`config.mk`:
```
export PLATFORM = asap7
export DESIGN_NAME = close_path_pipe
export DESIGN_NICKNAME = d
export VERILOG_FILES = /design/src/rtl/close_path_pipe.sv
export SDC_FILE = /design/constraint.sdc
export NUM_CORES = 1
export LEC_CHECK = 0
export BUFFER_PORTS_ARGS = -buffer_cell BUFx2_ASAP7_75t_R
export CORE_MARGIN = 0.5
export CORE_UTILIZATION = 55
export CORNER = TC
export CTS_CLUSTER_DIAMETER = 15
export DETAILED_ROUTE_END_ITERATION = 12
export GPL_TIMING_DRIVEN = 0
export PLACE_DENSITY = 0.8
export SLEW_MARGIN = 30
export SYNTH_ARGS = -nofsm -noshare
export SYNTH_HDL_FRONTEND = slang
export SYNTH_SLANG_ARGS = --single-unit
```
`constraint.sdc`:
```
# times in ps, capacitances in fF
create_clock -name clk -period 806 [get_ports clk]
set_input_delay 161.2 -clock clk [delete_from_list [all_inputs] [get_ports clk]]
set_output_delay 161.2 -clock clk [all_outputs]
set_load 1 [all_outputs]
```
`src/rtl/close_path_pipe.sv`:
```
// Close-path effective subtraction for the dual-path FP adder.
// Three registered stages: subtract/abs, normalise, round/flag.
module close_path_pipe #(
    parameter int SIZE_MANTISSA = 24,
    parameter int SIZE_EXPONENT = 8,
    parameter int SIZE_COUNTER  = 5,
    parameter int TAG_W         = 4
) (
    input  logic                     clk,
    input  logic                     rst_n,
    input  logic                     in_valid,
    output logic                     in_ready,
    input  logic [SIZE_MANTISSA-1:0] m_a,
    input  logic [SIZE_MANTISSA-1:0] m_b,
    input  logic [SIZE_EXPONENT-1:0] exp_a,
    input  logic                     exp_difference,
    input  logic                     sign_a,
    input  logic [TAG_W-1:0]         tag_i,
    output logic                     out_valid,
    input  logic                     out_ready,
    output logic [SIZE_MANTISSA-1:0] m_o,
    output logic [SIZE_EXPONENT-1:0] e_o,
    output logic                     s_o,
    output logic                     zero_o,
    output logic                     uf_o,
    output logic                     ovf_o,
    output logic [TAG_W-1:0]         tag_o
);

    localparam int M = SIZE_MANTISSA;
    localparam int E = SIZE_EXPONENT;
    localparam int C = SIZE_COUNTER;
    localparam int T = TAG_W;

    // Post-round exponent carries two extra bits: sign plus room for +1.
    localparam logic signed [E+1:0] EX_ONE = (E+2)'(1);
    localparam logic signed [E+1:0] EX_MAX = (E+2)'((2**E) - 1);

    // Stage valids and the collapsing ready chain.
    logic v1_q, v2_q, v3_q;
    logic rdy1, rdy2, rdy3;

    assign rdy3     = ~v3_q | out_ready;
    assign rdy2     = ~v2_q | rdy3;
    assign rdy1     = ~v1_q | rdy2;
    assign in_ready = rdy1;

    // ---------------- Stage 1: subtract and take magnitude
    logic [M:0]   a_ext, b_ext;
    logic [M+1:0] diff;
    logic [M:0]   mag_d;
    logic         neg_d;

    logic [M:0]   mag1_q;
    logic         neg1_q;
    logic [E-1:0] exp1_q;
    logic         sgn1_q;
    logic [T-1:0] tag1_q;

    // Aligned subtraction; |D| always fits in M+1 bits.
    always_comb begin
        a_ext = {m_a, 1'b0};
        b_ext = exp_difference ? {1'b0, m_b} : {m_b, 1'b0};
        diff  = {1'b0, a_ext} - {1'b0, b_ext};
        neg_d = diff[M+1];
        mag_d = neg_d ? (~diff[M:0] + (M+1)'(1)) : diff[M:0];
    end

    // Stage 1 register: loads whenever it is empty or draining.
    always_ff @(posedge clk) begin
        if (!rst_n) begin
            v1_q   <= 1'b0;
            mag1_q <= '0;
            neg1_q <= 1'b0;
            exp1_q <= '0;
            sgn1_q <= 1'b0;
            tag1_q <= '0;
        end else if (rdy1) begin
            v1_q <= in_valid;
            if (in_valid) begin
                mag1_q <= mag_d;
                neg1_q <= neg_d;
                exp1_q <= exp_a;
                sgn1_q <= sign_a;
                tag1_q <= tag_i;
            end
        end
    end

    // ---------------- Stage 2: leading-zero count and normalise
    logic [C-1:0] lz;
    logic         lz_found;
    logic [M:0]   norm_d;
    logic         zero_d;
    logic [E:0]   ex_d;

    logic [M:0]   norm2_q;
    logic         zero2_q;
    logic [E:0]   ex2_q;
    logic         neg2_q;
    logic         sgn2_q;
    logic [T-1:0] tag2_q;

    // Priority scan from the MSB; an all-zero magnitude gives M+1.
    always_comb begin
        lz       = C'(M + 1);
        lz_found = 1'b0;
        for (int i = M; i >= 0; i--) begin
            if (!lz_found && mag1_q[i]) begin
                lz       = C'(M - i);
                lz_found = 1'b1;
            end
        end
        norm_d = mag1_q << lz;
        zero_d = (mag1_q == '0);
        ex_d   = {1'b0, exp1_q} - {{(E + 1 - C){1'b0}}, lz};
    end

    // Stage 2 register.
    always_ff @(posedge clk) begin
        if (!rst_n) begin
            v2_q    <= 1'b0;
            norm2_q <= '0;
            zero2_q <= 1'b0;
            ex2_q   <= '0;
            neg2_q  <= 1'b0;
            sgn2_q  <= 1'b0;
            tag2_q  <= '0;
        end else if (rdy2) begin
            v2_q <= v1_q;
            if (v1_q) begin
                norm2_q <= norm_d;
                zero2_q <= zero_d;
                ex2_q   <= ex_d;
                neg2_q  <= neg1_q;
                sgn2_q  <= sgn1_q;
                tag2_q  <= tag1_q;
            end
        end
    end

    // ---------------- Stage 3: round to nearest-even and flag
    logic                 rnd_up;
    logic [M:0]           mant_sum;
    logic                 rnd_carry;
    logic signed [E+1:0]  exr;
    logic [M-1:0]         m_d;
    logic [E-1:0]         e_d;
    logic                 s_d;
    logic                 z_d;
    logic                 uf_d;
    logic                 ovf_d;

    logic [M-1:0]         m3_q;
    logic [E-1:0]         e3_q;
    logic                 s3_q;
    logic                 z3_q;
    logic                 uf3_q;
    logic                 ovf3_q;
    logic [T-1:0]         tag3_q;

    // Sticky is always 0 here, so a round bit set is a tie.
    always_comb begin
        rnd_up    = norm2_q[0] & norm2_q[1];
        mant_sum  = {1'b0, norm2_q[M:1]} + {{M{1'b0}}, rnd_up};
        rnd_carry = mant_sum[M];
        exr       = {ex2_q[E], ex2_q} + {{(E + 1){1'b0}}, rnd_carry};
        m_d   = rnd_carry ? {1'b1, {(M - 1){1'b0}}} : mant_sum[M-1:0];
        e_d   = exr[E-1:0];
        s_d   = sgn2_q ^ neg2_q;
        z_d   = 1'b0;
        uf_d  = 1'b0;
        ovf_d = 1'b0;
        if (zero2_q) begin
            m_d = '0;
            e_d = '0;
            s_d = 1'b0;
            z_d = 1'b1;
        end else if (exr < EX_ONE) begin
            m_d  = '0;
            e_d  = '0;
            uf_d = 1'b1;
        end else if (exr >= EX_MAX) begin
            m_d   = '0;
            e_d   = '1;
            ovf_d = 1'b1;
        end
    end

    // Stage 3 register drives the outputs; it holds while stalled.
    always_ff @(posedge clk) begin
        if (!rst_n) begin
            v3_q   <= 1'b0;
            m3_q   <= '0;
            e3_q   <= '0;
            s3_q   <= 1'b0;
            z3_q   <= 1'b0;
            uf3_q  <= 1'b0;
            ovf3_q <= 1'b0;
            tag3_q <= '0;
        end else if (rdy3) begin
            v3_q <= v2_q;
            if (v2_q) begin
                m3_q   <= m_d;
                e3_q   <= e_d;
                s3_q   <= s_d;
                z3_q   <= z_d;
                uf3_q  <= uf_d;
                ovf3_q <= ovf_d;
                tag3_q <= tag2_q;
            end
        end
    end

    assign out_valid = v3_q;
    assign m_o       = m3_q;
    assign e_o       = e3_q;
    assign s_o       = s3_q;
    assign zero_o    = z3_q;
    assign uf_o      = uf3_q;
    assign ovf_o     = ovf3_q;
    assign tag_o     = tag3_q;

endmodule

```
==> results of run 1 <==
## power breakdown
| part | total, W | leakage, nW | internal, W | switching (W) |
|---|---|---|---|---|
| sequential | 0.000221 | 27.5 | 0.000203 | 0.0000173 |
| clock | 0.000249 | 10.2 | 0.000166 | 0.0000825 |
| combinational | 0.000400 | 117 | 0.000213 | 0.000187 |
## sequential cells by signal (all words and copies together) (netlist names)
register   flops
e_o            8
ex2_q          9
exp1_q         8
m_o           24
mag1_q        25
neg1_q         1
neg2_q         1
norm2_q       25
out_valid      1
ovf_o          1
s_o            1
sgn1_q         1
sgn2_q         1
tag1_q         4
tag2_q         4
tag_o          4
uf_o           1
v1_q           1
v2_q           1
zero2_q        1
zero_o         1
## logic make-up after synthesis
logic type	share of synthesized area, %
AOI/OAI and AO/OA	31.2
xor gates and xnor gates	12.4
adders and majority gates	2.18
buffers and inverters	8.16
DFF	22.0
and+or+nand+nor	24.0
## cell usage after synthesis (10+ instances only)
| cell type | number | area share (%) |
|---|---|---|
| INVx1_ASAP7_75t_R | 127 | 3.4 |
| NAND2x1_ASAP7_75t_R | 97 | 5.2 |
| BUFx2_ASAP7_75t_R | 89 | 4.0 |
| AND4x1_ASAP7_75t_R | 19 | 1.2 |
| AND2x2_ASAP7_75t_R | 128 | 6.9 |
| NOR2x1_ASAP7_75t_R | 31 | 1.7 |
| AO32x1_ASAP7_75t_R | 33 | 2.4 |
| OA211x2_ASAP7_75t_R | 95 | 6.8 |
| OAI22x1_ASAP7_75t_R | 10 | 0.89 |
| AND3x1_ASAP7_75t_R | 52 | 2.8 |
| OR4x1_ASAP7_75t_R | 17 | 1.1 |
| OA21x2_ASAP7_75t_R | 52 | 3.3 |
| DFFHQNx1_ASAP7_75t_R | 123 | 22 |
| OR3x1_ASAP7_75t_R | 48 | 2.6 |
| OR2x2_ASAP7_75t_R | 28 | 1.5 |
| AO21x1_ASAP7_75t_R | 161 | 8.6 |
| MAJx2_ASAP7_75t_R | 24 | 1.9 |
| AO32x2_ASAP7_75t_R | 10 | 0.81 |
| OAI21x1_ASAP7_75t_R | 27 | 1.9 |
| AOI21x1_ASAP7_75t_R | 20 | 1.4 |
| XNOR2x2_ASAP7_75t_R | 77 | 7.6 |
| XOR2x2_ASAP7_75t_R | 49 | 4.8 |
| AOI211x1_ASAP7_75t_R | 16 | 1.7 |
## metrics by stage
step	setup WS (ps)	util, %
4_1_cts	194	61.8
6_report	193	61.8
3_3_place_gp	111	59.4
5_1_grt	181	61.8
3_5_place_dp	108	59.4
2_1_floorplan	164	-
## final timing paths
kind,startpoint,endpoint,slack (ps),cells past startpoint
min,m_o[19]$_SDFFE_PN0P_,m_o[19]$_SDFFE_PN0P_,53,1
max,exp_difference,mag1_q[24]$_SDFFE_PN0P_,193,16
min reg2reg,m_o[19]$_SDFFE_PN0P_,m_o[19]$_SDFFE_PN0P_,53,1
max reg2reg,norm2_q[0]$_SDFFE_PN0P_,m_o[20]$_SDFFE_PN0P_,230,13
## final cells by class
class | count | area share (%)
sequential | 123 | 19.9
tap | 126 | 2.04
clock inverter | 7 | 0.469
timing repair buffer | 95 | 3.84
multi-input combinational | 1042 | 63.1
clock buffer | 24 | 3.36
inverter | 129 | 3.14
buffer | 100 | 4.23
## metal layers
metal	up-vias	track usage, %	routed length (microns)
M1	5121	-	-
M2	6904	27.1	1240
M3	596	29.4	1900
M4	104	1.56	213
M5	4	2.30	62
M6	0	0	4
M7	-	0	0
==> implementation parameters, run 1 <==
Parameter                              Value

Setup path
  Critical path's top delay family    simple AND/OR/NAND/NOR gates
  Required time of the critical path    871 ps
  Max stage delay on crit path    48 ps
  Slowest CP cell    AND4x1_ASAP7_75t_R
  Total buffers and inverters traversed by the critical path    5
  Worst path arrival time    678 ps
  Critical Path Fanout Max    10
  Critical path class    input port to flop
  Critical-path cell list    BUFx2 -> INVx2 -> BUFx3 -> BUFx3 -> BUFx2 -> AO21x1 -> XNOR2x2 -> OR4x1 -> NOR2x1 -> AND3x1 -> AND4x1 -> AND4x1 -> AND4x1 -> AO32x1 -> XNOR2x2 -> AOI21x1
  Most frequent CP cell    AND4x1_ASAP7_75t_R
  Nature of the critical path startpoint    input port
  Endpoint kind of the worst setup timing path    flop

STA
  Max Clock Freq    1630 MHz
  Endpoints failing setup    0
  RSZ-0062 raised after global routing    false
  Tightest hold margin    53.2 ps
  Final Hold Viols    0
  Aggregate negative setup slack    0 ps
  Max-Slew Margin vs Limit    73.9%
  Post-route clock period utilization    76.0%
  Max Transition Viols Final    0
  Actual transition at the worst max-transition pin    83.6 ps
  Layout Skew    5.19 ps
  Final critical-path required period    613 ps

Drt
  DRT antenna net count    0
  Vias after detailed routing    12729
  Average wire length per cell after detail routing    2.08 microns
  Number of DRC markers in iteration 0    266
  Pre-Repair DR Iteration Count    4
  Average via count per standard cell    7.73
  Wire length after detailed routing    3420 microns
  Residual DRC count    0

Power
  P per Cell Area    4820 nW/um^2
  Max IR drop VDD    2.02 mV
  Overall power after layout    0.000870 W
  Leakage power figure    155 nW

Layout
  Reg area    35.9 sq um
  Leading cell type in the layout, fill and taps excluded    BUFx2_ASAP7_75t_R
  Final Net Count    1576
  Ratio of cells with drive above 1 in the final layout    46.5%
  Layout filler cell count    1593
  Area of the multi-input gates    114 sq um
  Area added between synthesis and finish    10.7%
  Final cell count without fillers    1646
  Number of diodes    0
  Post-route cell area    180 sq um
  Most frequent cells in the layout    185 x BUFx2_ASAP7_75t_R, 161 x AO21x1_ASAP7_75t_R, 128 x AND2x2_ASAP7_75t_R

Clocking
  CTS tree    done
  Clock root buffer master    BUFx4_ASAP7_75t_R
  Number of buffers added to fix hold violations after cts    0
  Clk slew on worst S/H paths    15 ps
  Number of buffers created by CTS    17
  Count of H-tree levels built during CTS    4
  Post-CTS setup buffer count    0
  Clock latency on the worst-skew pair    85 ps
  Cells resized by post-CTS repair    0
  Max Buffers Root-to-Sink    2
  Number of clock sinks    123

Placement
  Placer congestion estimate    0.598
  Half-perimeter wire length of the detailed placement result    2740 microns
  Area of placed instances    174 sq um
  Post-Place Cells    1615
  Count of input and output buffers    95

Die
  Initial Utilization    55.8%
  Num ports    108
  Floorplan die area    332 sq um
  Core Area    292 sq um
  Row cnt    63
  Die height    18.2 microns
  Floorplan die width    18.2 microns

Synth
  Synth Warn #    1
  Share of synthesized area occupied by flip-flops and latches    22.0%
  Synthesized netlist cell count    1394
  Net Count, Synth    1462
  Share of flip-flops with an asynchronous set or reset after synthesis    0%
  Register bit total from synthesis    123
  Cell variety after synth    42
  Netlist area before placement    163 sq um
  Post-synthesis area per instance    0.117 sq um
  Primary FF master, synth    DFFHQNx1_ASAP7_75t_R

GRT
  Congestion Overflow GR    0
  First-pass GRT wire length    5430 microns
  Via count of the first global-routing pass    11529
  Pin count of the biggest net entering global routing    17
  Overall fraction of global-route tracks in use    12.6%

Run status
  Run status    finished, final reports clean

Job
  Max-capacitance violation count    0

Hold path
  Worst Hold Class    flop to flop
No activity file was read; power rests on OpenSTA's default activity.
==> inputs of run 2 (changes only) <==
--- a/config.mk
+++ b/config.mk
@@ -12,7 +12,7 @@
 export CTS_CLUSTER_DIAMETER = 15
 export DETAILED_ROUTE_END_ITERATION = 12
 export GPL_TIMING_DRIVEN = 0
-export PLACE_DENSITY = 0.8
+export PLACE_DENSITY = 0.83
 export SLEW_MARGIN = 30
 export SYNTH_ARGS = -nofsm -noshare
 export SYNTH_HDL_FRONTEND = slang
==> constraint.sdc (replaced) <==
# times in ps, capacitances in fF
create_clock -name clk -period 505 [get_ports clk]
set_input_delay 101 -clock clk [delete_from_list [all_inputs] [get_ports clk]]
set_output_delay 101 -clock clk [all_outputs]
set_load 1 [all_outputs]
==> implementation parameters, run 2 (synthesized netlist as in run 1, its figures left out) <==
Parameter                              Value

Layout
  Post-route cell area    189 sq um
  Final Net Count    1627
  Layout filler cell count    1499
  Ratio of cells with drive above 1 in the final layout    49.8%
  Number of diodes    0
  Most frequent cells in the layout    160 x BUFx2_ASAP7_75t_R, 160 x AO21x1_ASAP7_75t_R, 124 x AND2x2_ASAP7_75t_R
  Final cell count without fillers    1697
  Area added between synthesis and finish    15.8%
  Finished Core Util    64.6%

Drt
  Average wire length per cell after detail routing    2.09 microns
  Average via count per standard cell    7.83
  DRT antenna net count    0
  Pre-Repair DR Iteration Count    4
  Wire length after detailed routing    3560 microns
  Number of DRC markers in iteration 0    297
  Residual DRC count    0
  Vias after detailed routing    13286

Clocking
  Count of H-tree levels built during CTS    4
  Clk slew on worst S/H paths    16 ps
  Number of buffers created by CTS    17
  CTS tree    done
  Max Buffers Root-to-Sink    2
  Clock latency on the worst-skew pair    84 ps
  Number of clock sinks    123
  Clock root buffer master    BUFx4_ASAP7_75t_R

Placement
  Half-perimeter wire length of the detailed placement result    2750 microns
  Worst setup slack after placement    -115 ps
  Count of input and output buffers    95
  Area of placed instances    175 sq um
  Post-Place Cells    1615
  Placer congestion estimate    0.595

Die
  Initial Utilization    55.8%
  Floorplan die width    18.2 microns
  Row cnt    63
  Num ports    108
  Floorplan die area    332 sq um
  Die height    18.2 microns
  Core Area    292 sq um

Run status
  Run status    finished with violations
  Violated checks    negative setup slack

Setup path
  Critical R2R Launch    mag1_q[21]$_SDFFE_PN0P_
  Endpoint kind of the worst setup timing path    flop
  Worst path arrival time    574 ps
  Worst-case reg-to-reg path depth    15
  Required time of the critical path    570 ps
  Crit. Startpoint    exp_difference
  Critical path class    input port to flop
  Critical Path Sink    mag1_q[16]$_SDFFE_PN0P_
  Nature of the critical path startpoint    input port
  R2r setup slk    7 ps
  Destination of the worst register-to-register timing path    ex2_q[7]$_SDFFE_PN0P_
  Critical Path Fanout Max    7

STA
  Endpoints failing setup    4
  RSZ-0062 raised after global routing    true
  Final critical-path required period    508 ps
  Max Transition Viols Final    0
  Final Hold Viols    0
  Actual transition at the worst max-transition pin    86.0 ps
  Max-Slew Margin vs Limit    73.1%
  Final worst-path setup slack    -3.42 ps
  Tightest hold margin    49.1 ps
  Post-route clock period utilization    101%
  Max Clock Freq    1970 MHz
  Layout Skew    5.30 ps

Power
  Max IR drop VDD    3.99 mV
  P per Cell Area    7530 nW/um^2
  Leakage power figure    168 nW

Job
  Max-capacitance violation count    0

GRT
  Via count of the first global-routing pass    11914
  Congestion Overflow GR    0
  First-pass GRT wire length    5560 microns
  Pin count of the biggest net entering global routing    17
  Overall fraction of global-route tracks in use    12.8%

Hold path
  Worst Hold Class    input port to flop
-- run 2: cell types whose count changed in the layout (fill, tap and decap cells not counted), moves of 5 or more --
cell                 delta
BUFx6f_ASAP7_75t_R     +11
INVx2_ASAP7_75t_R       +5
BUFx12f_ASAP7_75t_R     +7
BUFx2_ASAP7_75t_R      -25
INVx1_ASAP7_75t_R       -8
BUFx4f_ASAP7_75t_R      +8
BUFx3_ASAP7_75t_R      +50
-- run 2: repair_timing --
item | in CTS | in global routing
hold buffers | 0 | 0
endpoints found under the setup margin | 75 | 50
gates cloned | 3 | 0
pin swaps | 10 | 23
setup buffers | 22 | 26
resized for setup | 25 | 26
-- run 2: cell type report --
class                   instances  area [sq um]  share of cell area, %
flip-flops and latches        123          35.9                   19.0
plain buffers                 100          9.49                   5.03
clock inverters                 7         0.860                  0.456
well taps                     126          3.67                   1.95
multi-input cells            1042           115                   61.0
inverters                     129          5.88                   3.11
repair buffers                146          11.9                   6.33
clock buffers                  24          5.88                   3.11
-- run 2: critical path, cell delays in order --
cell	delay, ps
BUFx12f_ASAP7_75t_R	15
INVx5_ASAP7_75t_R	9
BUFx6f_ASAP7_75t_R	18
AO21x1_ASAP7_75t_R	20
XNOR2x2_ASAP7_75t_R	34
OA211x2_ASAP7_75t_R	40
AO221x1_ASAP7_75t_R	42
OA211x2_ASAP7_75t_R	39
OA211x2_ASAP7_75t_R	37
OR4x1_ASAP7_75t_R	43
OA22x2_ASAP7_75t_R	36
AND2x4_ASAP7_75t_R	30
BUFx12f_ASAP7_75t_R	19
AO21x1_ASAP7_75t_R	24
XOR2x2_ASAP7_75t_R	33
OA211x2_ASAP7_75t_R	25
-- run 2: routing by layer --
metal	global-route usage (%)	part of all wire, %	wire length (microns)	vias up
M1	-	-	-	5223
M2	27.0	35	1240	7187
M3	30.0	55	1960	783
M4	1.35	7.2	256	93
M5	3.03	2.8	98	0
M6	0	0	0	0
M7	0	0	0	-
-- run 2: worst min-delay path by stage --
stage                               from                      to  slack (ps)  depth (start not counted)
finish                            sign_a     sgn1_q$_SDFFE_PN0P_          49                          2
global route                    exp_a[6]  exp1_q[6]$_SDFFE_PN0P_          46                          2
CTS                             tag_i[3]  tag1_q[3]$_SDFFE_PN0P_          48                          2
detailed placement  m_o[16]$_SDFFE_PN0P_    m_o[16]$_SDFFE_PN0P_          53                          1
global placement    m_o[19]$_SDFFE_PN0P_    m_o[19]$_SDFFE_PN0P_          52                          1
floorplan           m_o[19]$_SDFFE_PN0P_    m_o[19]$_SDFFE_PN0P_          51                          1
-- run 2: power breakdown --
group | switching, W | internal [W] | leakage [nW]
Clock | 0.000131 | 0.000256 | 9.84
Sequential | 0.0000261 | 0.000325 | 27.6
Combinational | 0.000312 | 0.000369 | 130
-- run 2: per-stage QoR --
step / power [W] / setup TNS (ps)
final: 0.00142 / -9.72
after detailed placement: 0.000999 / -4432
after global routing: 0.00146 / -25.6
after global placement: 0.000993 / -4250
after CTS: 0.00139 / -6.15
after floorplan: 0.000926 / -1353
==> inputs of run 3 (changes only) <==
--- a/config.mk
+++ b/config.mk
@@ -6,7 +6,6 @@
 export NUM_CORES = 1
 export LEC_CHECK = 0
 export BUFFER_PORTS_ARGS = -buffer_cell BUFx2_ASAP7_75t_R
-export CORE_MARGIN = 0.5
 export CORE_UTILIZATION = 55
 export CORNER = TC
 export CTS_CLUSTER_DIAMETER = 15
==> implementation parameters, run 3 (synthesized netlist as in run 1, its figures left out) <==
Parameter                              Value

GRT
  First-pass GRT wire length    5580 microns
  M3 Track Usage GR    26.7%
  Via count of the first global-routing pass    11934
  Congestion Overflow GR    0
  Pin count of the biggest net entering global routing    17
  Global routing usage on M4    1.63%
  M2 GRT Util    23.5%
  Most congested layer reported by global routing    M3
  Overall fraction of global-route tracks in use    11.5%

STA
  Layout Skew    5.32 ps
  Actual transition at the worst max-transition pin    90.6 ps
  Final critical-path required period    504 ps
  Max Transition Viols Final    0
  Final Hold Viols    0
  Tightest hold margin    47.7 ps
  Max Clock Freq    1990 MHz
  Endpoints failing setup    0
  Max-Slew Margin vs Limit    71.7%
  RSZ-0062 raised after global routing    true
  Final worst-path setup slack    1.49 ps
  Post-route clock period utilization    99.7%

Power
  Overall power after layout    0.00135 W
  Leakage power figure    165 nW
  Part of the total power dissipated in combinational logic    49.9%
  Part of the power in the clock network    24.1%
  Net switching power    0.000459 W
  Cell internal power dissipation    0.000892 W
  Switching part of the total    34.0%
  Share of total power in sequential cells    25.9%
  P per Cell Area    7240 nW/um^2
  Max IR drop VDD    3.17 mV

Placement
  Count of input and output buffers    95
  Worst setup slack after placement    -115 ps
  Placer congestion estimate    0.606
  Half-perimeter wire length of the detailed placement result    2810 microns

Die
  Floorplan die area    369 sq um
  Core Area    292 sq um
  Initial Utilization    55.8%
  Num ports    108
  Floorplan die width    19.2 microns
  Die height    19.2 microns
  Row cnt    63

Drt
  Total routed wire length on the M2 layer    1230 microns
  Wire length after detailed routing    3580 microns
  Vias after detailed routing    13122
  Average via count per standard cell    7.73
  DR WL M3    1960 microns
  Average wire length per cell after detail routing    2.11 microns
  Number of DRC markers in iteration 0    288
  Total length of routed M4 wires    278 microns
  Pre-Repair DR Iteration Count    6
  DRT antenna net count    0
  Residual DRC count    0

Setup path
  Critical path class    input port to flop
  Required time of the critical path    571 ps
  Worst path arrival time    569 ps
  Nature of the critical path startpoint    input port
  Critical Path Fanout Max    7
  Endpoint kind of the worst setup timing path    flop

Clocking
  Number of clock sinks    123
  Max Buffers Root-to-Sink    2
  Clock latency on the worst-skew pair    85 ps
  CTS tree    done
  Clk slew on worst S/H paths    15 ps
  Clock root buffer master    BUFx4_ASAP7_75t_R
  Number of buffers created by CTS    17
  Count of H-tree levels built during CTS    4
  Number of buffers added to fix hold violations after cts    0

Layout
  Leading cell type in the layout, fill and taps excluded    BUFx2_ASAP7_75t_R
  Ratio of cells with drive above 1 in the final layout    49.4%
  Area added between synthesis and finish    14.5%
  Layout filler cell count    1482
  Number of diodes    0
  Final Net Count    1627
  Area of the multi-input gates    115 sq um
  Most frequent cells in the layout    161 x BUFx2_ASAP7_75t_R, 160 x AO21x1_ASAP7_75t_R, 125 x AND2x2_ASAP7_75t_R
  Reg area    35.9 sq um

Job
  Max-capacitance violation count    0

Hold path
  Worst Hold Class    input port to flop

Run status
  Run status    finished, final reports clean
-- run 3: cell count changes in the layout (fill, tap and decap cells not counted), sizes merged --
cell,previous run,this run
AND2,129,130
BUF,270,269
INV,135,136
CKINVDC,1,0
-- run 3: layer usage --
layer  vias to the layer above  part of all wire (%)
M5                           0                   3.1
M7                           -                     0
M2                        7033                    34
M6                           0                     0
M1                        5224                     -
M3                         752                    55
M4                         113                   7.8
-- run 3: cell type report --
cell class                      count  area share, %
Inverter                          129           3.13
Tap cell                          126           1.97
Multi-Input combinational cell   1043           61.4
Clock buffer                       24           2.58
Buffer                            100           5.17
Sequential cell                   123           19.2
Clock inverter                      7          0.313
Timing Repair Buffer              145           6.21
-- run 3: path summary, 6_finish.rpt --
path / to / start / cells past startpoint / slack [ps]
worst min register to register: m_o[16]$_SDFFE_PN0P_ / m_o[16]$_SDFFE_PN0P_ / 1 / 53
worst max-delay path: mag1_q[22]$_SDFFE_PN0P_ / exp_difference / 16 / 1
worst min-delay path: sgn1_q$_SDFFE_PN0P_ / sign_a / 2 / 48
worst max register to register: m_o[9]$_SDFFE_PN0P_ / norm2_q[4]$_SDFFE_PN0P_ / 13 / 4
-- run 3: power by group through the flow --
stage	registers, W	clock network (W)	logic, W
6_report	0.000350	0.000326	0.000675
5_1_grt	0.000351	0.000336	0.000699
4_1_cts	0.000351	0.000326	0.000653
3_5_place_dp	0.000360	0	0.000639
3_3_place_gp	0.000360	0	0.000633
2_1_floorplan	0.000356	0	0.000570
-- run 3: stage by stage --
stage | cell area, sq um | util, % | TNS [ps] | instances
2_1_floorplan | 165 | - | -1353 | 1394
3_3_place_gp | 175 | 60.0 | -4202 | 1615
3_5_place_dp | 175 | 60.0 | -4493 | 1615
4_1_cts | 184 | 62.9 | 0 | 1669
5_1_grt | 187 | 63.9 | -137 | 1697
6_report | 187 | 63.9 | 0 | 1697
-- run 3: what timing repair did --
item                                    in CTS  in global routing
gates resized for setup                     32                 12
endpoints found under the setup margin      74                 44
setup buffers                               21                 26
pin swaps                                   16                 21
cloned                                       2                  2
-- run 3: critical path, cell delays in order --
cell                 delay, ps
BUFx12f_ASAP7_75t_R         15
BUFx12f_ASAP7_75t_R         18
NAND2x1_ASAP7_75t_R          9
OA211x2_ASAP7_75t_R         35
OA211x2_ASAP7_75t_R         37
OA31x2_ASAP7_75t_R          31
OA211x2_ASAP7_75t_R         43
OA211x2_ASAP7_75t_R         35
OA211x2_ASAP7_75t_R         38
OR4x1_ASAP7_75t_R           39
OA22x2_ASAP7_75t_R          35
AND2x4_ASAP7_75t_R          28
BUFx12f_ASAP7_75t_R         19
AO21x1_ASAP7_75t_R          24
XOR2x2_ASAP7_75t_R          33
OA211x2_ASAP7_75t_R         24
